**src/rtl/reg_seq_8088_pkg.sv**
```systemverilog
// Shared types for the 8088 register-port sequencer: request opcodes,
// sequencer states and the bank write-data formatting helper.
package reg_seq_8088_pkg;

  typedef enum logic [1:0] {
    OP_READ  = 2'b00,
    OP_WRITE = 2'b01,
    OP_XCHG  = 2'b10,
    OP_RSVD  = 2'b11
  } op_e;

  typedef enum logic [2:0] {
    IDLE = 3'd0,
    RD   = 3'd1,
    WR   = 3'd2,
    XR   = 3'd3,
    XA   = 3'd4,
    XB   = 3'd5,
    RSP  = 3'd6
  } state_e;

  // Byte writes carry their payload in the low byte; the bank routes it
  // to the high or low half using bank_select_high_low.
  function automatic logic [15:0] fmt_write(input logic w, input logic [15:0] d);
    return w ? d : {8'h00, d[7:0]};
  endfunction

endpackage

```
**src/rtl/reg_field_map_8088.sv**
```systemverilog
// Translates an 8088 W bit plus 3-bit register field into a bank index,
// size and high/low select, and extracts the addressed byte or word
// from the full 16-bit register read back from the bank.
module reg_field_map_8088
  import reg_seq_8088_pkg::*;
(
  input  logic        w,
  input  logic [2:0]  field,
  input  logic [15:0] rd_data,
  output logic [2:0]  idx,
  output logic        size,
  output logic        sel_high,
  output logic [15:0] ext_data
);

  // Byte fields 4-7 (AH/CH/DH/BH) alias the high halves of registers 0-3.
  assign idx      = w ? field : {1'b0, field[1:0]};
  assign size     = w;
  assign sel_high = ~w & field[2];
  assign ext_data = w ? rd_data
                      : {8'h00, (field[2] ? rd_data[15:8] : rd_data[7:0])};

endmodule

```
**src/rtl/reg_port_seq_8088.sv**
```systemverilog
// Register-port sequencer for register_bank_8088. Accepts READ / WRITE /
// XCHG requests, drives the bank ports and returns read results.
// XCHG support is compiled in only when REG_SEQ_XCHG_EN is defined;
// otherwise op 10 is treated as a reserved op and flagged on err.
module reg_port_seq_8088
  import reg_seq_8088_pkg::*;
(
  input  logic        clk,
  input  logic        reset,
  input  logic        req_valid,
  output logic        req_ready,
  input  logic [1:0]  req_op,
  input  logic        req_w,
  input  logic [2:0]  req_reg_a,
  input  logic [2:0]  req_reg_b,
  input  logic [15:0] req_data,
  output logic        rsp_valid,
  input  logic        rsp_ready,
  output logic [15:0] rsp_data_a,
  output logic [15:0] rsp_data_b,
  output logic        err,
  output logic        bank_en_write,
  output logic [2:0]  bank_reg_write,
  output logic [15:0] bank_write_data,
  output logic [2:0]  bank_reg_read1,
  output logic [2:0]  bank_reg_read2,
  output logic        bank_size,
  output logic        bank_select_high_low,
  input  logic [15:0] bank_read_data1,
  input  logic [15:0] bank_read_data2
);

  state_e      state;
  logic        lat_w;
  logic [2:0]  lat_a;
  logic [2:0]  lat_b;
  logic [15:0] lat_data;

  logic [2:0]  idx_a, idx_b;
  logic        size_a, size_b;
  logic        sel_a, sel_b;
  logic [15:0] ext_a, ext_b;

`ifdef REG_SEQ_XCHG_EN
  logic [15:0] tmp_a;
  logic [15:0] tmp_b;
`endif

  reg_field_map_8088 u_map_a (
    .w        (lat_w),
    .field    (lat_a),
    .rd_data  (bank_read_data1),
    .idx      (idx_a),
    .size     (size_a),
    .sel_high (sel_a),
    .ext_data (ext_a)
  );

  reg_field_map_8088 u_map_b (
    .w        (lat_w),
    .field    (lat_b),
    .rd_data  (bank_read_data2),
    .idx      (idx_b),
    .size     (size_b),
    .sel_high (sel_b),
    .ext_data (ext_b)
  );

  // Ready only in IDLE, and held low for as long as reset is asserted.
  assign req_ready = reset & (state == IDLE);

  // Bank port drive decoded from state so the bank sees the write in the
  // very cycle the state is entered; idle ports are held at zero.
  always_comb begin
    bank_en_write        = 1'b0;
    bank_reg_write       = 3'd0;
    bank_write_data      = 16'h0000;
    bank_reg_read1       = 3'd0;
    bank_reg_read2       = 3'd0;
    bank_size            = 1'b0;
    bank_select_high_low = 1'b0;
    case (state)
      RD: begin
        bank_reg_read1 = idx_a;
        bank_reg_read2 = idx_b;
      end
      WR: begin
        bank_en_write        = 1'b1;
        bank_reg_write       = idx_a;
        bank_write_data      = fmt_write(lat_w, lat_data);
        bank_size            = size_a;
        bank_select_high_low = sel_a;
      end
`ifdef REG_SEQ_XCHG_EN
      XR: begin
        bank_reg_read1 = idx_a;
        bank_reg_read2 = idx_b;
      end
      XA: begin
        bank_en_write        = 1'b1;
        bank_reg_write       = idx_a;
        bank_write_data      = fmt_write(lat_w, tmp_b);
        bank_size            = size_a;
        bank_select_high_low = sel_a;
      end
      XB: begin
        bank_en_write        = 1'b1;
        bank_reg_write       = idx_b;
        bank_write_data      = fmt_write(lat_w, tmp_a);
        bank_size            = size_b;
        bank_select_high_low = sel_b;
      end
`endif
      default: ;
    endcase
  end

  // Sequencer FSM: request latch, state advance, response and err registers.
  always_ff @(posedge clk or negedge reset) begin
    if (!reset) begin
      state      <= IDLE;
      lat_w      <= 1'b0;
      lat_a      <= 3'd0;
      lat_b      <= 3'd0;
      lat_data   <= 16'h0000;
      rsp_valid  <= 1'b0;
      rsp_data_a <= 16'h0000;
      rsp_data_b <= 16'h0000;
      err        <= 1'b0;
`ifdef REG_SEQ_XCHG_EN
      tmp_a      <= 16'h0000;
      tmp_b      <= 16'h0000;
`endif
    end else begin
      err <= 1'b0;
      case (state)
        IDLE: begin
          if (req_valid) begin
            lat_w    <= req_w;
            lat_a    <= req_reg_a;
            lat_b    <= req_reg_b;
            lat_data <= req_data;
            case (op_e'(req_op))
              OP_READ:  state <= RD;
              OP_WRITE: state <= WR;
`ifdef REG_SEQ_XCHG_EN
              OP_XCHG:  state <= XR;
`endif
              default:  err   <= 1'b1;
            endcase
          end
        end
        RD: begin
          rsp_data_a <= ext_a;
          rsp_data_b <= ext_b;
          rsp_valid  <= 1'b1;
          state      <= RSP;
        end
        WR: state <= IDLE;
`ifdef REG_SEQ_XCHG_EN
        XR: begin
          tmp_a <= ext_a;
          tmp_b <= ext_b;
          state <= XA;
        end
        XA: state <= XB;
        XB: begin
          rsp_data_a <= tmp_a;
          rsp_data_b <= tmp_b;
          rsp_valid  <= 1'b1;
          state      <= RSP;
        end
`endif
        RSP: begin
          if (rsp_ready) begin
            rsp_valid <= 1'b0;
            state     <= IDLE;
          end
        end
        default: state <= IDLE;
      endcase
    end
  end

endmodule

```
**config.mk**
```make
export PLATFORM = asap7
export DESIGN_NAME = reg_port_seq_8088
export DESIGN_NICKNAME = d
export VERILOG_FILES = /design/src/rtl/reg_seq_8088_pkg.sv /design/src/rtl/reg_field_map_8088.sv /design/src/rtl/reg_port_seq_8088.sv
export SDC_FILE = /design/constraint.sdc
export NUM_CORES = 1
export LEC_CHECK = 0
export BUFFER_PORTS_ARGS = -buffer_cell BUFx4_ASAP7_75t_R
export CAP_MARGIN = 15
export CORE_ASPECT_RATIO = 0.6
export CORE_MARGIN = 2
export CORE_UTILIZATION = 48
export CORNER = TC
export CTS_BUF_LIST = BUFx8_ASAP7_75t_R
export DETAILED_ROUTE_END_ITERATION = 6
export PLACE_DENSITY_LB_ADDON = 0.12
export RECOVER_POWER = 50
export SETUP_SLACK_MARGIN = 10.0
export SLEW_MARGIN = 10
export SYNTH_ARGS = -nofsm -noshare
export SYNTH_HDL_FRONTEND = slang
export SYNTH_SLANG_ARGS = --single-unit
```
**constraint.sdc**
```tcl
# times in ps, capacitances in fF
create_clock -name clk -period 220 [get_ports clk]
set_input_delay 11 -clock clk [delete_from_list [all_inputs] [get_ports clk]]
set_output_delay 11 -clock clk [all_outputs]
set_load 2 [all_outputs]
```
**asap7_excerpts/config.mk**
```make
# From asap7/config.mk (excerpt)
# The design's config.mk overrides what is set with ?=.
export DONT_USE_CELLS          = *x1p*_ASAP7* *xp*_ASAP7*
export DONT_USE_CELLS          += SDF* ICG*
export MIN_ROUTING_LAYER       ?= M2
export MIN_CLK_ROUTING_LAYER   ?= M4
export MAX_ROUTING_LAYER       ?= M7
```
**asap7_excerpts/tech.lef**
```lef
# From asap7/lef/asap7_tech_1x_201209.lef (excerpt)
LAYER M1
  TYPE ROUTING ;
  DIRECTION VERTICAL ;
  PITCH 0.036 ;
  WIDTH 0.018 ;
END M1
LAYER M2
  TYPE ROUTING ;
  DIRECTION HORIZONTAL ;
  WIDTH 0.018 ;
  PITCH 0.045 0.036 ;
END M2
LAYER M3
  TYPE ROUTING ;
  DIRECTION VERTICAL ;
  PITCH 0.036 ;
  WIDTH 0.018 ;
END M3
LAYER M4
  TYPE ROUTING ;
  DIRECTION HORIZONTAL ;
  PITCH 0.048 ;
  WIDTH 0.024 ;
END M4
LAYER M5
  TYPE ROUTING ;
  DIRECTION VERTICAL ;
  PITCH 0.048 ;
  WIDTH 0.024 ;
END M5
LAYER M6
  TYPE ROUTING ;
  DIRECTION HORIZONTAL ;
  PITCH 0.064 ;
  WIDTH 0.032 ;
END M6
LAYER M7
  TYPE ROUTING ;
  DIRECTION VERTICAL ;
  PITCH 0.064 ;
  WIDTH 0.032 ;
  TYPE ROUTING ;
  DIRECTION VERTICAL ;
END M7
# From asap7/lef/asap7sc7p5t_28_R_1x_220121a.lef (excerpt)
SITE asap7sc7p5t
  CLASS CORE ;
  SIZE 0.054 BY 0.270 ;
END asap7sc7p5t
```
**asap7_excerpts/setRC.tcl**
```tcl
# From asap7/setRC.tcl (excerpt)
# Resistance in kohm and capacitance in fF, per um of wire. Final timing uses extracted values instead.
set_layer_rc -layer M2 -resistance 4.62311E-02 -capacitance 1.84542E-01
set_layer_rc -layer M3 -resistance 3.63251E-02 -capacitance 1.53955E-01
set_layer_rc -layer M4 -resistance 2.03083E-02 -capacitance 1.89434E-01
set_layer_rc -layer M5 -resistance 1.93005E-02 -capacitance 1.71593E-01
set_layer_rc -layer M6 -resistance 1.18619E-02 -capacitance 1.76146E-01
set_layer_rc -layer M7 -resistance 1.25311E-02 -capacitance 1.47030E-01
set_wire_rc -signal -resistance 3.23151E-02 -capacitance 1.73323E-01
set_wire_rc -clock -resistance 5.13971E-02 -capacitance 1.44549E-01
```
**asap7_excerpts/cells.lib**
```liberty
/* Parts of the Liberty data used for synthesis and timing (excerpt, values as in the source).
   Cells: for some kinds of gate, the type with the most instances after synthesis (run 1). Some
   cells of the worst setup path after layout (run 1) are included. Delay tables are given for some
   arcs of that path. Units and nominal conditions, the same in each file, are given once.
   Everything else is left out. */
/* asap7/lib/NLDM/asap7sc7p5t_INVBUF_RVT_TT_nldm_220122.lib.gz */
library (asap7sc7p5t_INVBUF_RVT_TT_nldm_211120) {
  delay_model : table_lookup;
  capacitive_load_unit (1,ff);
  leakage_power_unit : "1pW";
  time_unit : "1ps";
  voltage_unit : "1V";
  nom_temperature : 25;
  nom_voltage : 0.7;
  operating_conditions (PVT_0P7V_25C) {
    process : 1;
    temperature : 25;
    voltage : 0.7;
  }
  lu_table_template (delay_template_7x7_x1) {
    variable_1 : input_net_transition;
    variable_2 : total_output_net_capacitance;
  }
  cell (BUFx4f_ASAP7_75t_R) {
    area : 0.11664;
    pin (Y) {
      direction : output;
      function : "A";
      timing () {
        related_pin : "A";
        timing_sense : positive_unate;
        timing_type : combinational;
        cell_rise (delay_template_7x7_x1) {
          index_1 ("5, 10, 20, 40, 80, 160, 320");
          index_2 ("2.88, 5.76, 11.52, 23.04, 46.08, 92.16, 184.32");
          values ( \
            "16.4517, 19.7201, 25.7617, 37.3911, 60.3865, 106.334, 197.976", \
            "18.1406, 21.4667, 27.5154, 39.1462, 62.1463, 108.011, 199.651", \
            "21.4466, 24.7324, 30.7449, 42.3014, 65.3089, 111.178, 202.82", \
            "26.5543, 29.9432, 36.0322, 47.7255, 70.6173, 116.476, 208.111", \
            "33.5694, 37.0291, 43.1207, 54.7874, 77.8229, 123.516, 215.26", \
            "42.7992, 46.5613, 52.7835, 64.3543, 87.3616, 133.341, 225.055", \
            "54.4709, 58.7479, 65.3142, 77.0035, 99.8476, 146.332, 237.401" \
          );
        }
      }
    }
    pin (A) {
      direction : input;
      capacitance : 1.00419;
    }
  }
  cell (INVx1_ASAP7_75t_R) {
    area : 0.04374;
    leakage_power () {
      value : 51.1588;
    }
    pin (Y) {
      direction : output;
      function : "!A";
    }
    pin (A) {
      direction : input;
      capacitance : 0.619928;
    }
  }
}
/* asap7/lib/NLDM/asap7sc7p5t_SEQ_RVT_TT_nldm_220123.lib */
library (asap7sc7p5t_SEQ_RVT_TT_nldm_220123) {
  lu_table_template (delay_template_7x7) {
    variable_1 : input_net_transition;
    variable_2 : total_output_net_capacitance;
  }
  cell (DFFASRHQNx1_ASAP7_75t_R) {
    area : 0.37908;
    leakage_power () {
      value : 288.555;
    }
    pin (QN) {
      direction : output;
      function : "IQN";
      timing () {
        related_pin : "CLK";
        timing_sense : non_unate;
        timing_type : rising_edge;
        cell_fall (delay_template_7x7) {
          index_1 ("5, 10, 20, 40, 80, 160, 320");
          index_2 ("0.72, 1.44, 2.88, 5.76, 11.52, 23.04, 46.08");
          values ( \
            "52.3163, 58.133, 67.2161, 80.6453, 102.26, 141.037, 216.121", \
            "54.0278, 59.8579, 68.9454, 82.3745, 103.994, 142.767, 217.848", \
            "57.3852, 63.2169, 72.3062, 85.7377, 107.359, 146.133, 221.215", \
            "63.0432, 68.8819, 77.9739, 91.4094, 113.046, 151.79, 226.828", \
            "71.2421, 77.1001, 86.1947, 99.6339, 121.274, 160.028, 235.072", \
            "82.509, 88.3227, 97.4044, 110.844, 132.466, 171.227, 246.26", \
            "97.6352, 103.419, 112.47, 125.896, 147.549, 186.348, 261.403" \
          );
        }
      }
    }
    pin (CLK) {
      direction : input;
      capacitance : 0.462899;
    }
    pin (D) {
      direction : input;
      capacitance : 0.561679;
    }
    pin (RESETN) {
      direction : input;
      capacitance : 0.73979;
    }
    pin (SETN) {
      direction : input;
      capacitance : 1.07945;
    }
    ff (IQN,IQNN) {
      clear : "!SETN";
      clocked_on : "CLK";
      next_state : "!D";
      preset : "!RESETN";
    }
  }
}
/* asap7/lib/NLDM/asap7sc7p5t_SIMPLE_RVT_TT_nldm_211120.lib.gz */
library (asap7sc7p5t_SIMPLE_RVT_TT_nldm_211120) {
  lu_table_template (delay_template_7x7_x1) {
    variable_1 : input_net_transition;
    variable_2 : total_output_net_capacitance;
  }
  cell (NOR2x1_ASAP7_75t_R) {
    area : 0.08748;
    leakage_power () {
      value : 82.0628;
    }
    pin (Y) {
      direction : output;
      function : "(!A * !B)";
      timing () {
        related_pin : "B";
        timing_sense : negative_unate;
        timing_type : combinational;
        cell_rise (delay_template_7x7_x1) {
          index_1 ("5, 10, 20, 40, 80, 160, 320");
          index_2 ("0.72, 1.44, 2.88, 5.76, 11.52, 23.04, 46.08");
          values ( \
            "8.21993, 11.1629, 16.8677, 28.0452, 50.4656, 95.2178, 184.709", \
            "9.71345, 12.7294, 18.3724, 29.6078, 52.0548, 96.8005, 186.4", \
            "12.2779, 15.8252, 21.623, 32.8967, 55.2697, 99.886, 189.438", \
            "15.6756, 20.4139, 27.8606, 39.4473, 61.8779, 106.531, 195.971", \
            "19.9003, 26.358, 36.3008, 51.8688, 75.5422, 120.47, 208.914", \
            "25.2662, 33.8815, 47.4124, 68.0857, 99.8104, 147.629, 237.408", \
            "31.9081, 43.0836, 61.2083, 89.1961, 132.093, 195.567, 292.277" \
          );
        }
      }
    }
    pin (A) {
      direction : input;
      capacitance : 1.00136;
    }
    pin (B) {
      direction : input;
      capacitance : 1.01718;
    }
  }
}
```
# ---- After elaboration in Yosys (flattened, before gate mapping)
# Cells that the tools add are included.
dict set report op_classes {
  add_sub_neg 0
  mul 0
  n_div 0
  order_cmp 0
  n_eq_ne 7
  n_shift 0
  mux 23
  n_bitwise 3
  reduce_logical 7
}
# cell n
set op_table {}
lappend op_table {{$mux W16} 4}
lappend op_table {{$mux W3} 7}
lappend op_table {{$mux W8} 2}
lappend op_table {{$pmux W3 S3} 1}
lappend op_table {{$mux W1} 7}
lappend op_table {{$pmux W3 S2} 1}
lappend op_table {{$ne A2 B2 Y1 const B} 2}
lappend op_table {{$reduce_and A2 Y1} 2}
lappend op_table {{$eq A3 B1 Y1 const B} 1}
lappend op_table {{$eq A3 B2 Y1 const B} 1}
lappend op_table {{$eq A3 B3 Y1 const B} 1}
lappend op_table {{$logic_not A3 Y1} 1}
lappend op_table {{$ne A3 B1 Y1 const B} 1}
lappend op_table {{$reduce_and A3 Y1} 1}
lappend op_table {{$and A1 B1 Y1} 2}
lappend op_table {{$eq A2 B1 Y1 const B} 1}
lappend op_table {{$logic_not A2 Y1} 1}
lappend op_table {{$pmux W1 S2} 1}
lappend op_table {{$reduce_bool A2 Y1} 1}
lappend op_table {{$reduce_or A2 Y1} 1}
lappend op_table {{$not A1 Y1} 1}
dict set report word_totals {
  register_bits 60
  latch_bits 0
  mem_bits_rw 0
  mem_bits_ro 0
  wordCells 49
  mem_count 0
}

# ---- Depth between registers and ports, before layout
# Gate-level depths: netlist (run 1).
dict set report depth {
  ltp_word 5
  ltp_mapped 6
  mapped_depth_nobuf 3
}

# ---- By module
# From an unflattened synthesis (run 1), not the netlist that was laid out.
dict set report hier_totals {
  cells_unflattened 346
  hier_area_um2 47.152
}
# module instances cells_each area_per_inst_um2
set modules_own_cells {}
lappend modules_own_cells {reg_port_seq_8088 1 280 40.737}
lappend modules_own_cells {reg_field_map_8088 2 33 3.208}

# ---- Worst setup path before layout (run 1)
# No wires, ideal clock.
dict set report synth_timing {
  path_type {reg-to-reg}
  from {register state[1]}
  to {register rsp_data_a[0]}
  setup_time_ps 19.0
  arrival_ps 191.2
  slack_ps 9.8
  path_stages_with_launch 6
  period_less_slack_ps 210.2
  cell_sequence {DFFASRHQNx1 BUFx6f AND2x4 NAND2x2 BUFx6f OA31x2}
}
dict set report synth_via {
  elab_chain_cells 1
}
# item line_no
set synth_rtl {}
lappend synth_rtl {{start: declaration} reg_port_seq_8088.sv:33} ;# state_e state;
lappend synth_rtl {{start signal: assignment} reg_port_seq_8088.sv:121} ;# state <= IDLE;
lappend synth_rtl {{start signal: assignment} reg_port_seq_8088.sv:144} ;# OP_READ: state <= RD;
lappend synth_rtl {{start signal: assignment} reg_port_seq_8088.sv:145} ;# OP_WRITE: state <= WR;
lappend synth_rtl {{$eq A3 B1 Y1} reg_port_seq_8088.sv:136} ;# case (state)
lappend synth_rtl {{end signal: assignment} reg_port_seq_8088.sv:154} ;# rsp_data_a <= ext_a;
lappend synth_rtl {{end: declaration} reg_port_seq_8088.sv:19} ;# output logic [15:0] rsp_data_a,
# No other way between the ends.
# A chain may end at the register's enable or synchronous reset.

# ---- Worst setup path in the final report (run 1)
dict set report layout_timing {
  from {register state[1]}
  to {output port bank_write_data[10]}
}
dict set report layout_via {
  elab_chain_cells 2
}
# item line_no
set layout_rtl {}
lappend layout_rtl {{$eq A3 B2 Y1} reg_port_seq_8088.sv:82} ;# case (state)
lappend layout_rtl {{$mux W16} reg_port_seq_8088.sv:82}
lappend layout_rtl {{end: declaration} reg_port_seq_8088.sv:24} ;# output logic [15:0] bank_write_data,
# No other way between the ends.

# ---- The excerpt's cells in the synthesized netlist (run 1)
# cell n total_area_um2
set synth_cells_by_type {}
lappend synth_cells_by_type {DFFASRHQNx1 60 22.745}
lappend synth_cells_by_type {NOR2x1 48 4.199}
lappend synth_cells_by_type {INVx1 45 1.968}
lappend synth_cells_by_type {BUFx4f 2 0.233}
lappend synth_cells_by_type {{other types (22)} 163 18.196}
lappend synth_cells_by_type {{all cells} 318 47.341}

# ---- Slew, load and delay along the final worst setup path (run 1)
# With extracted wires. A load is pins plus wire; the timer also models wire resistance, so a delay can differ from the table's value at that load.
dict set report layout_launch {
  path_type {reg-to-output}
  launch_clock_arrival_ps 51.5
}
# cell pins edge_in_out input_wire_delay_ps input_slew_ps fanout load_cap_fF arc_delay_ps out_arrival_ps
set layout_arcs {}
lappend layout_arcs {DFFASRHQNx1 {CLK to QN} {rise to fall} 0.0 13.3 2 1.38 60.4 112.0}
lappend layout_arcs {BUFx3 {A to Y} {fall to fall} 0.1 26.9 3 2.90 26.3 138.4}
lappend layout_arcs {OR4x1 {B to Y} {fall to fall} 0.4 11.9 2 2.74 45.6 184.4}
lappend layout_arcs {BUFx6f {A to Y} {fall to fall} 0.2 28.7 5 7.73 26.6 211.2}
lappend layout_arcs {NOR2x1 {B to Y} {fall to rise} 2.1 16.5 1 1.33 14.2 227.5}
lappend layout_arcs {BUFx4f {A to Y} {rise to rise} 0.1 19.9 1 2.24 20.6 248.2}
dict set report layout_capture {
  arrival_ps 248.5
  required_time_ps 209.0
  slack_ps -39.5
}

==> reports/metrics.yaml, run 1 <==
run_status:
  status: "complete, but fails checks"
  violations: "negative setup slack"
finish:
  fin_nets: 624
  drive_above_1_share: 0.5282
  syn_to_final_growth_pct: 59.99
  diodes: 0
  num-fill-cells: 400
  fin_util: 0.8153
clock_network:
  htree_levels: 3
  cts.sinks: 60
  clockRootBuffer: "BUFx8"
  numCtsBuffers: 9
  clk_latency_ps: 52
  clockBufferDepth: 2
  tritoncts: "built"
  clkTransAtPathRegs_ps: 14
global_routing:
  grt_usage: 0.08859
  grt_pass1_wl_mm: 2.186
  grt_max_degree: 42
  grt_pass1_vias: 3852
  grt-ovfl-total: 0
power:
  cellLeakagePower_nw: 69.76
  p_per_area_mw_per_mm2: 17470
  ir_drop_v: 0.005462
timing:
  fin_skew_ps: 2.035
  finalSetupViolCount: 79
  min_period_ps: 259.5
  max_slew_margin: 0.4233
  finalSetupTns_ps: -1341
  period_share: 1.180
  hold_viol_final: 0
  setup_ws_ps: -39.50
  slew_violations: 0
  worst_pin_slew_ps: 184.5
  rsz0062_at_grt: "yes"
  fmax_mhz: 3854
logic_synthesis:
  netlist_top_cells_area: "DFFASRHQNx1 (48%), NOR2x1 (8.9%), OA31x2 (7.9%), AO21x1 (7.2%), INVx1 (4.2%)"
  yosysUniqueCellTypes: 26
  yosysSeqAreaShare: 0.4804
  synth_fa_ha_area_frac: 0
  synthCells: 318
  syn_avg_cell_area_um2: 0.1489
  yosys.area.top_type: "DFFASRHQNx1"
  yosys.area.top_type_share: 0.4804
  ys_seq_elements: 60
  synth_xor_area_frac: 0
  yosys.area_share.simple: 0.1839
  synth_comb_area_leader: "compound AO/OA/AOI/OAI gates"
  synth.yosys.warnings: 1
  synth-compound-area-share: 0.2273
  syn_area_um2: 47.34
place:
  dp_hpwl_mm: 1.005
  place_congestion: 0.5562
  numPortBuffers: 123
worst_hold_path:
  min_path_cells: 3
  hold_class: "in -> reg"
critical_path:
  cp_slowest_cell: "DFFASRHQNx1"
  cp.required_ps: 209
  endpoint_kind: "output pin"
  critPathKind: "reg -> out"
  crit_path_max_fanout: 5
  cpPeakStageDelay_ps: 60
  path_cells: "BUFx3 > OR4x1 > BUFx6f > NOR2x1 > BUFx4f"
  cp-start-kind: "flop"
  rr_worst_depth: 6
  cp.arrival_ps: 249
drt:
  final_antenna_net_count: 0
  drc_errors: 0
  drtIter0Drc: 142
  num_vias: 4180
  drtPass1Iterations: 3
  wl_mm: 1.505
  viasPerCell: 6.720
  wire_per_inst_um: 2.420
floorplan:
  die_h_um: 11.69
  die_w_um: 16.82
  rows: 27
  io_pins: 124
  coreArea_um2: 92.90
  fp.dieArea_um2: 196.7
  start_util: 0.5096
run:
  maxCapViolations: 0
[worst max-delay path: cells and delay by family (launching register included)]
family / cells / cell delay [ps]
simple gates: 2 / 60
flops: 1 / 60
buf+inv: 3 / 73
[layer usage]
metal	GRT usage	wire, um	vias to the layer above
M4	0.05738	236	92
M2	0.1872	506	2230
M6	0	0	0
M7	0	0	-
M3	0.1548	665	370
M5	0.03943	96	0
M1	-	-	1488
[layout by cell type, fill, tap and decap left out, types with 2 or more instances in the layout]
| cell | instances |
|---|---|
| BUFx12f | 13 |
| NOR2x1 | 23 |
| BUFx6f | 31 |
| OR4x1 | 3 |
| BUFx2 | 29 |
| AO21x2 | 16 |
| NOR2x2 | 25 |
| AND3x1 | 17 |
| BUFx4 | 94 |
| INVx1 | 45 |
| NAND2x2 | 3 |
| TIEHIx1 | 60 |
| DFFASRHQNx1 | 60 |
| INVx2 | 5 |
| AND4x1 | 16 |
| BUFx8 | 12 |
| OA31x2 | 17 |
| AND2x4 | 2 |
| OA21x2 | 17 |
| AO21x1 | 39 |
| OR3x1 | 2 |
| BUFx3 | 15 |
| BUFx4f | 19 |
[power by group]
part / internal, mW / total (mW) / switching, mW
clock network: 0.187 / 0.304 / 0.117
registers: 0.386 / 0.437 / 0.0512
logic: 0.327 / 0.582 / 0.255
[synthesized netlist by cell type]
cell type    instances
NOR2x1              48
BUFx3                5
DFFASRHQNx1         60
AND4x2               1
OA31x2              17
AND5x1               2
OAI21x1              1
NAND2x2              1
AND2x4               1
NAND2x1              2
BUFx6f               6
OA21x2              17
BUFx12f              3
AOI22x1              1
TIEHIx1              1
AND4x1              16
INVx2                1
INVx1               45
OR3x1                2
AND3x1              17
AO21x1              39
AND2x2               1
BUFx4f               2
AO21x2              16
BUFx2               10
OR4x1                3
[cells by family after synthesis]
group,Yosys count
other cells,1
buf+inv,72
flops,60
compound gates,91
simple gates,94
[sequential cells by signal (all words and copies together) (netlist names)]
signal	flops
lat_a	3
rsp_data_a	16
lat_data	16
state	3
rsp_valid	1
lat_b	3
err	1
rsp_data_b	16
lat_w	1
[what timing repair did]
item                       CTS  global route
hold buffers                28             0
gates cloned                10             3
setup endpoints to repair   70            88
setup buffers               18             6
gates resized for setup     75            67
hold endpoints to repair    46             0
pin swaps                   36            22
[final timing paths]
| check | end | start | slack [ps] |
|---|---|---|---|
| max | bank_write_data[10] | state[1] | -40 |
| min | rsp_data_b[13] | bank_read_data2[13] | 2 |
| max reg2reg | rsp_data_b[1] | state[2] | -15 |
| min reg2reg | rsp_valid | rsp_valid | 65 |
| max in group asynchronous | rsp_data_a[1] | reset | 144 |
| min in group asynchronous | lat_data[6] | reset | 11 |
[through the flow]
| step | instances | hold WS (ps) | worst slack [ps] | power (mW) | instance area (um^2) |
|---|---|---|---|---|---|
| 6_report | 622 | 1.799 | -39.50 | 1.323 | 75.74 |
| 5_1_grt | 622 | 0.8869 | -46.49 | 1.363 | 75.74 |
| 4_1_cts | 619 | 0.9836 | -35.97 | 1.287 | 72.38 |
| 3_5_place_dp | 548 | 21.99 | 2.332 | 0.9307 | 63.20 |
| 3_3_place_gp | 548 | 22.78 | 8.694 | 0.9243 | 63.20 |
| 2_1_floorplan | 377 | -10.16 | 9.818 | 0.7508 | 49.92 |
[area by class of cell]
class / instances / area (um^2) / area share
clock inverter: 4 / 0.1895 / 0.002502
inverter: 46 / 2.070 / 0.02733
multi-input combinational: 185 / 21.27 / 0.2808
clock buffer: 12 / 2.100 / 0.02772
tie: 60 / 2.624 / 0.03465
sequential: 60 / 22.74 / 0.3003
timing repair buffer: 201 / 23.17 / 0.3059
tap: 54 / 1.575 / 0.02079
Power figures use the tool's default switching activity.
==> run 2, diff against run 1 <==
==> constraint.sdc (replaced) <==
# times in ps, capacitances in fF
create_clock -name clk -period 220 [get_ports clk]
set_input_delay 22 -clock clk [delete_from_list [all_inputs] [get_ports clk]]
set_output_delay 22 -clock clk [all_outputs]
set_load 2 [all_outputs]
==> run 2 against run 1 <==
Against the previous run: the flow still finishes with violations (negative setup slack); power up 0.13%; utilization down 0.063 points; via count down 0.41%; combinational power down 0.9%; routed wire length up 3.5%; critical endpoint unchanged; largest power group unchanged; critical path type unchanged; critical path depth unchanged; largest cell class unchanged.
==> reports/metrics.yaml, run 2 (synthesis results as in run 1) <==
clock_network:
  clockBufferDepth: 2  # unchanged
  clockRootBuffer: "BUFx8"
  cts.sinks: 60  # unchanged
  htree_levels: 3  # unchanged
  numCtsBuffers: 9  # unchanged
  clkTransAtPathRegs_ps: 14  # about the same
  clk_latency_ps: 52  # about the same
  tritoncts: "built"
finish:
  syn_to_final_growth_pct: 59.87  # about the same
  top_regs: "lat_data x16, rsp_data_a x16, rsp_data_b x16"
  fin_nets: 624  # unchanged
  final_common_cell: "BUFx4"
  fin_util: 0.8147  # about the same
  drive_above_1_share: 0.5088  # -0.01937
  final_cell_mix: "BUFx4 (95), DFFASRHQNx1 (60), TIEHIx1 (60), INVx1 (42), AO21x1 (39)"
  diodes: 0  # unchanged
timing:
  finalSetupTns_ps: -2277  # -936.4 ps
  worst_pin_slew_ps: 262.8  # +78.29 ps
  slew_violations: 0  # unchanged
  rsz0062_at_grt: "yes"
  min_period_ps: 273.8  # +14.34 ps
  finalSetupViolCount: 80  # +1.3%
  period_share: 1.245  # +0.06518
  max_slew_margin: 0.1787  # -0.2446
  hold_viol_final: 0  # unchanged
  fmax_mhz: 3652  # -5.2%
  setup_ws_ps: -53.84  # -14.34 ps
  fin_skew_ps: 2.302  # +0.2667 ps
drt:
  num_vias: 4163  # -0.41%
  wl_m2_um: 520  # +2.8%
  wire_per_inst_um: 2.503  # +3.5%
  viasPerCell: 6.693  # -0.41%
  wl_m4_um: 253  # +7.2%
  wl_mm: 1.557  # +3.5%
  final_antenna_net_count: 0  # unchanged
  dr_wl_m3_um: 677  # +1.8%
  drtPass1Iterations: 4  # +1
  drc_errors: 0  # unchanged
  drtIter0Drc: 119  # -16%
critical_path:
  cp.required_ps: 198  # -11 ps
  r2r_setup_slack_ps: -35  # -20 ps
  critPathKind: "reg -> out"
  crit_path_max_fanout: 5  # unchanged
  path_cells: "INVx1 > OR4x1 > BUFx6f > NOR2x1 > BUFx4f"
  endpoint_kind: "output pin"
  setup.worst_path.start: "state[2]"
  rr_worst_depth: 8  # +2
  regToRegStartpoint: "state[1]"
  cp_slowest_cell: "DFFASRHQNx1"
  cpPeakStageDelay_ps: 67  # +7 ps
  cp-start-kind: "flop"
  timing.rr.end: "rsp_data_a[5]"
  cp.arrival_ps: 252  # +3 ps
worst_hold_path:
  hold_path_end: "rsp_valid"
  hold_class: "in -> reg"
  hp-start: "rsp_ready"
  min_path_cells: 3  # unchanged
global_routing:
  grt_pass1_vias: 3866  # +0.36%
  grt_pass1_wl_mm: 2.194  # +0.37%
  grt_max_degree: 61  # +45%
  grt-ovfl-total: 0  # unchanged
  grt_usage: 0.08953  # +0.0009340
floorplan:
  fp.dieArea_um2: 196.7  # unchanged
  io_pins: 124  # unchanged
  die_w_um: 16.82  # unchanged
  die_h_um: 11.69  # unchanged
  start_util: 0.5096  # unchanged
  coreArea_um2: 92.90  # unchanged
  rows: 27  # unchanged
run:
  maxCapViolations: 0  # unchanged
place:
  dp_hpwl_um: 996.3  # -0.91%
  numPortBuffers: 123  # unchanged
  place_congestion: 0.5557  # about the same
  place_ws_ps: 2.284  # -0.04738 ps
power:
  cellLeakagePower_nw: 71.00  # +1.8%
  ir_drop_v: 0.004790  # -12%
  p_per_area_mw_per_mm2: 17500  # +0.20%
run_status:
  violations: "negative setup slack"
  status: "complete, but fails checks"
-- run 2: timing repair --
action                                  CTS  global route
gates cloned                              8             3
hold endpoints to repair                 20             3
gates resized for setup                  92            29
pin swaps                                15            16
setup buffers                            14            11
endpoints found under the setup margin   70            88
hold buffers                             20             3
-- run 2: worst max path at each step --
| stage | to | slack [ps] |
|---|---|---|
| final | bank_write_data[10] | -54 |
| after global routing | bank_write_data[10] | -62 |
| after CTS | bank_write_data[10] | -49 |
| after detailed placement | bank_write_data[9] | 2 |
| after global placement | bank_write_data[15] | 6 |
| after floorplan | rsp_data_a[0] | 10 |
-- run 2: layout make-up --
type                    instances  area (um^2)
inverters                      46        2.085
clock inverters                 4       0.2624
tie cells                      60        2.624
flip-flops and latches         60        22.74
clock buffers                  12        2.100
fillers                       409        17.22
repair buffers                201        23.78
multi-input cells             185        20.51
well taps                      54        1.575
-- run 2: through the flow --
stage / power (mW) / instance area [um^2] / std cells / hold slack [ps]
detailed placement: 0.9317 / 63.41 / 549 / 54.46
finish: 1.325 / 75.68 / 622 / 6.669
floorplan: 0.7508 / 49.92 / 377 / 0.8373
global route: 1.365 / 75.68 / 622 / 5.330
global placement: 0.9257 / 63.41 / 549 / 54.29
CTS: 1.296 / 72.94 / 607 / 0.3036
-- run 2: worst max-delay path, delay by kind of cell, from the launching register on --
kind	cells	cell delay (ps)
buffers and inverters	3	67
flip-flops	1	67
AND/OR/NAND/NOR	2	63
-- run 2: where the power goes --
group          switching, mW  leakage, nW  internal, mW  total (mW)
combinational          0.253         57.7         0.323       0.577
sequential            0.0458         10.2         0.386       0.431
clock                  0.127         3.12         0.189       0.316
-- run 2: routing by layer --
metal | vias to the layer above | global-route usage | part of all wire
M2 | 2190 | 0.1958 | 0.33
M7 | - | 0 | 0
M1 | 1488 | - | -
M6 | 0 | 0 | 0
M4 | 90 | 0.05420 | 0.16
M5 | 0 | 0.03838 | 0.068
M3 | 395 | 0.1548 | 0.43
==> run 3, diff against run 2 <==
--- a/config.mk
+++ b/config.mk
@@ -9,7 +9,7 @@
 export CAP_MARGIN = 15
 export CORE_ASPECT_RATIO = 0.6
 export CORE_MARGIN = 2
-export CORE_UTILIZATION = 48
+export CORE_UTILIZATION = 40
 export CORNER = TC
 export CTS_BUF_LIST = BUFx8_ASAP7_75t_R
 export DETAILED_ROUTE_END_ITERATION = 6
@@ -19,4 +19,6 @@
 export SLEW_MARGIN = 10
 export SYNTH_ARGS = -nofsm -noshare
 export SYNTH_HDL_FRONTEND = slang
+export SYNTH_HIERARCHICAL = 1
+export SYNTH_MINIMUM_KEEP_SIZE = 0
 export SYNTH_SLANG_ARGS = --single-unit
==> run 3 against run 2 <==
Against the previous run: the flow still finishes with violations (negative setup slack); routed wire length shrank 11%; sequential power grew 8.1%; worst setup slack gained 4.7 ps; combinational power grew 5.4%; utilization shrank 15 points; clock skew shrank 0.10 ps; register-to-register slack gained 13 ps; maximum frequency grew 1.8%; power grew 4.9%; non-clock buffer count shrank 10; critical endpoint is now bank_write_data[13]; largest power group unchanged.
==> reports/metrics.yaml, run 3 <==
place:
  numPortBuffers: 123  # unchanged
  place_ws_ps: -5.280  # -7.564 ps
  place_congestion: 0.5783  # +4.1%
  dp_hpwl_um: 954.4  # -4.2%
critical_path:
  setup.worst_path.start: "state[2]"
  cp.required_ps: 198  # about the same
  regToRegStartpoint: "state[1]"
  crit_path_max_fanout: 8  # +3
  cp.arrival_ps: 247  # -5 ps
  critPathTopFamily: "flip-flops"
  cp_slowest_cell: "DFFASRHQNx1"
  worst-path-buf-inv: 3  # unchanged
  endpoint_kind: "output pin"
  critPathKind: "reg -> out"
  cpPeakStageDelay_ps: 73  # +6 ps
  cp-start-kind: "flop"
  path_cells: "INVx2 > OR4x1 > BUFx6f > NOR2x1 > BUFx4f"
floorplan:
  start_util: 0.4168  # -0.09277
  rows: 30  # +11%
  io_pins: 124  # unchanged
  die_w_um: 18.00  # +7.0%
  fp.dieArea_um2: 223.2  # +13%
  die_h_um: 12.40  # +6.0%
  coreArea_um2: 112.8  # +21%
clock_network:
  clkTransAtPathRegs_ps: 14  # about the same
  clk_latency_ps: 52  # about the same
  tritoncts: "built"
  clockRootBuffer: "BUFx8"
  htree_levels: 3  # unchanged
  numCtsBuffers: 9  # unchanged
  clockBufferDepth: 2  # unchanged
  cts.sinks: 60  # unchanged
drt:
  wl_mm: 1.389  # -11%
  drtIter0Drc: 70  # -41%
  drc_errors: 0  # unchanged
  drtPass1Iterations: 3  # -1
  viasPerCell: 6.398  # -4.4%
  wire_per_inst_um: 2.160  # -14%
  final_antenna_net_count: 0  # unchanged
  num_vias: 4114  # -1.2%
finish:
  multi_input_area_um2: 20.76  # +1.2%
  diodes: 0  # unchanged
  num-fill-cells: 606  # +48%
  top_regs: "lat_data x16, rsp_data_a x16, rsp_data_b x16"
  drive_above_1_share: 0.5626  # +0.05380
  syn_to_final_growth_pct: 59.86  # about the same
  fin_nets: 639  # +2.4%
  final_cell_mix: "BUFx4 (94), DFFASRHQNx1 (60), TIEHIx1 (60), INVx1 (46), OR3x1 (34)"
  final_common_cell: "BUFx4"
  regArea_um2: 22.74  # unchanged
timing:
  finalSetupTns_ps: -2248  # +28.76 ps
  setup_ws_ps: -49.11  # +4.726 ps
  fmax_mhz: 3716  # +1.8%
  min_period_ps: 269.1  # -4.726 ps
  fin_skew_ps: 2.202  # -0.09956 ps
  finalSetupViolCount: 87  # +8.8%
  max_slew_margin: 0.1536  # -0.02501
  period_share: 1.223  # -0.02148
  slew_violations: 0  # unchanged
  worst_pin_slew_ps: 270.8  # +8.004 ps
  rsz0062_at_grt: "yes"
  hold_slack_ps: 3.485  # -3.184 ps
  hold_viol_final: 0  # unchanged
worst_hold_path:
  hold_class: "in -> reg"
  hp-start: "req_op[0]"
global_routing:
  grt_max_degree: 61  # unchanged
  grt_pass1_vias: 3735  # -3.4%
  grt_usage: 0.07420  # -0.01533
  grt_pass1_wl_mm: 2.058  # -6.2%
  grt-ovfl-total: 0  # unchanged
logic_synthesis:
  synth.yosys.warnings: 34  # +33
  syn_avg_cell_area_um2: 0.1367  # -8.2%
  synthCells: 344  # +8.2%
  syn_area_um2: 47.04  # -0.65%
run:
  maxCapViolations: 0  # unchanged
power:
  p_per_area_mw_per_mm2: 18490  # +5.6%
  cellLeakagePower_nw: 71.29  # +0.41%
  ir_drop_v: 0.004757  # -0.69%
  power_mw: 1.390  # +4.9%
run_status:
  violations: "negative setup slack"
  status: "complete, but fails checks"
run 3: final timing paths:
kind	slack [ps]	to	depth (start not counted)
min reg2reg	71	rsp_data_a[15]	2
min	3	state[0]	3
max reg2reg	-22	lat_data[5]	6
max	-49	bank_write_data[13]	5
max in group asynchronous	113	rsp_data_a[2]	2
min in group asynchronous	49	lat_data[5]	2
run 3: repair_timing:
| action | in CTS | in global routing |
|---|---|---|
| pin swaps | 17 | 10 |
| hold buffers | 22 | 2 |
| resized for setup | 96 | 39 |
| setup endpoints to repair | 75 | 88 |
| gates cloned | 8 | 1 |
| setup buffers | 15 | 6 |
| endpoints found under the hold margin | 22 | 2 |
run 3: power by group:
group / internal, mW / switching (mW) / leakage (nW)
clock: 0.189 / 0.127 / 3.12
sequential: 0.416 / 0.0497 / 10.6
combinational: 0.349 / 0.259 / 57.5
total: 0.954 / 0.436 / 71.3
run 3: through the flow:
| step | cells | utilization | area (um^2) |
|---|---|---|---|
| after CTS | 638 | 0.6428 | 72.54 |
| final | 643 | 0.6663 | 75.19 |
| after detailed placement | 577 | 0.5607 | 63.28 |
| after global routing | 643 | 0.6663 | 75.19 |
| after floorplan | 403 | - | 49.69 |
| after global placement | 577 | 0.5607 | 63.28 |
run 3: worst register-to-register path, stage by stage (launching register included):
cell	delay, ps
DFFASRHQNx1	78
BUFx3	29
AND4x2	38
BUFx6f	27
BUFx12f	25
NOR2x2	13
AO21x2	27
run 3: cell type report:
type                            instances  area share
Tap cell                               60     0.02327
Clock buffer                           12     0.02792
Clock inverter                          4    0.003490
Timing Repair Buffer                  191      0.2977
Inverter                               52     0.03413
Tie cell                               60     0.03490
Sequential cell                        60      0.3025
Multi-Input combinational cell        204      0.2761
run 3: layer usage:
metal | wire (um) | vias to the layer above | part of all wire | GRT usage
M2 | 549 | 2256 | 0.40 | 0.1671
M4 | 187 | 74 | 0.13 | 0.04841
M6 | 0 | 0 | 0 | 0
M5 | 83 | 0 | 0.060 | 0.02632
M1 | - | 1500 | - | -
M7 | 0 | - | 0 | 0
M3 | 570 | 284 | 0.41 | 0.1260
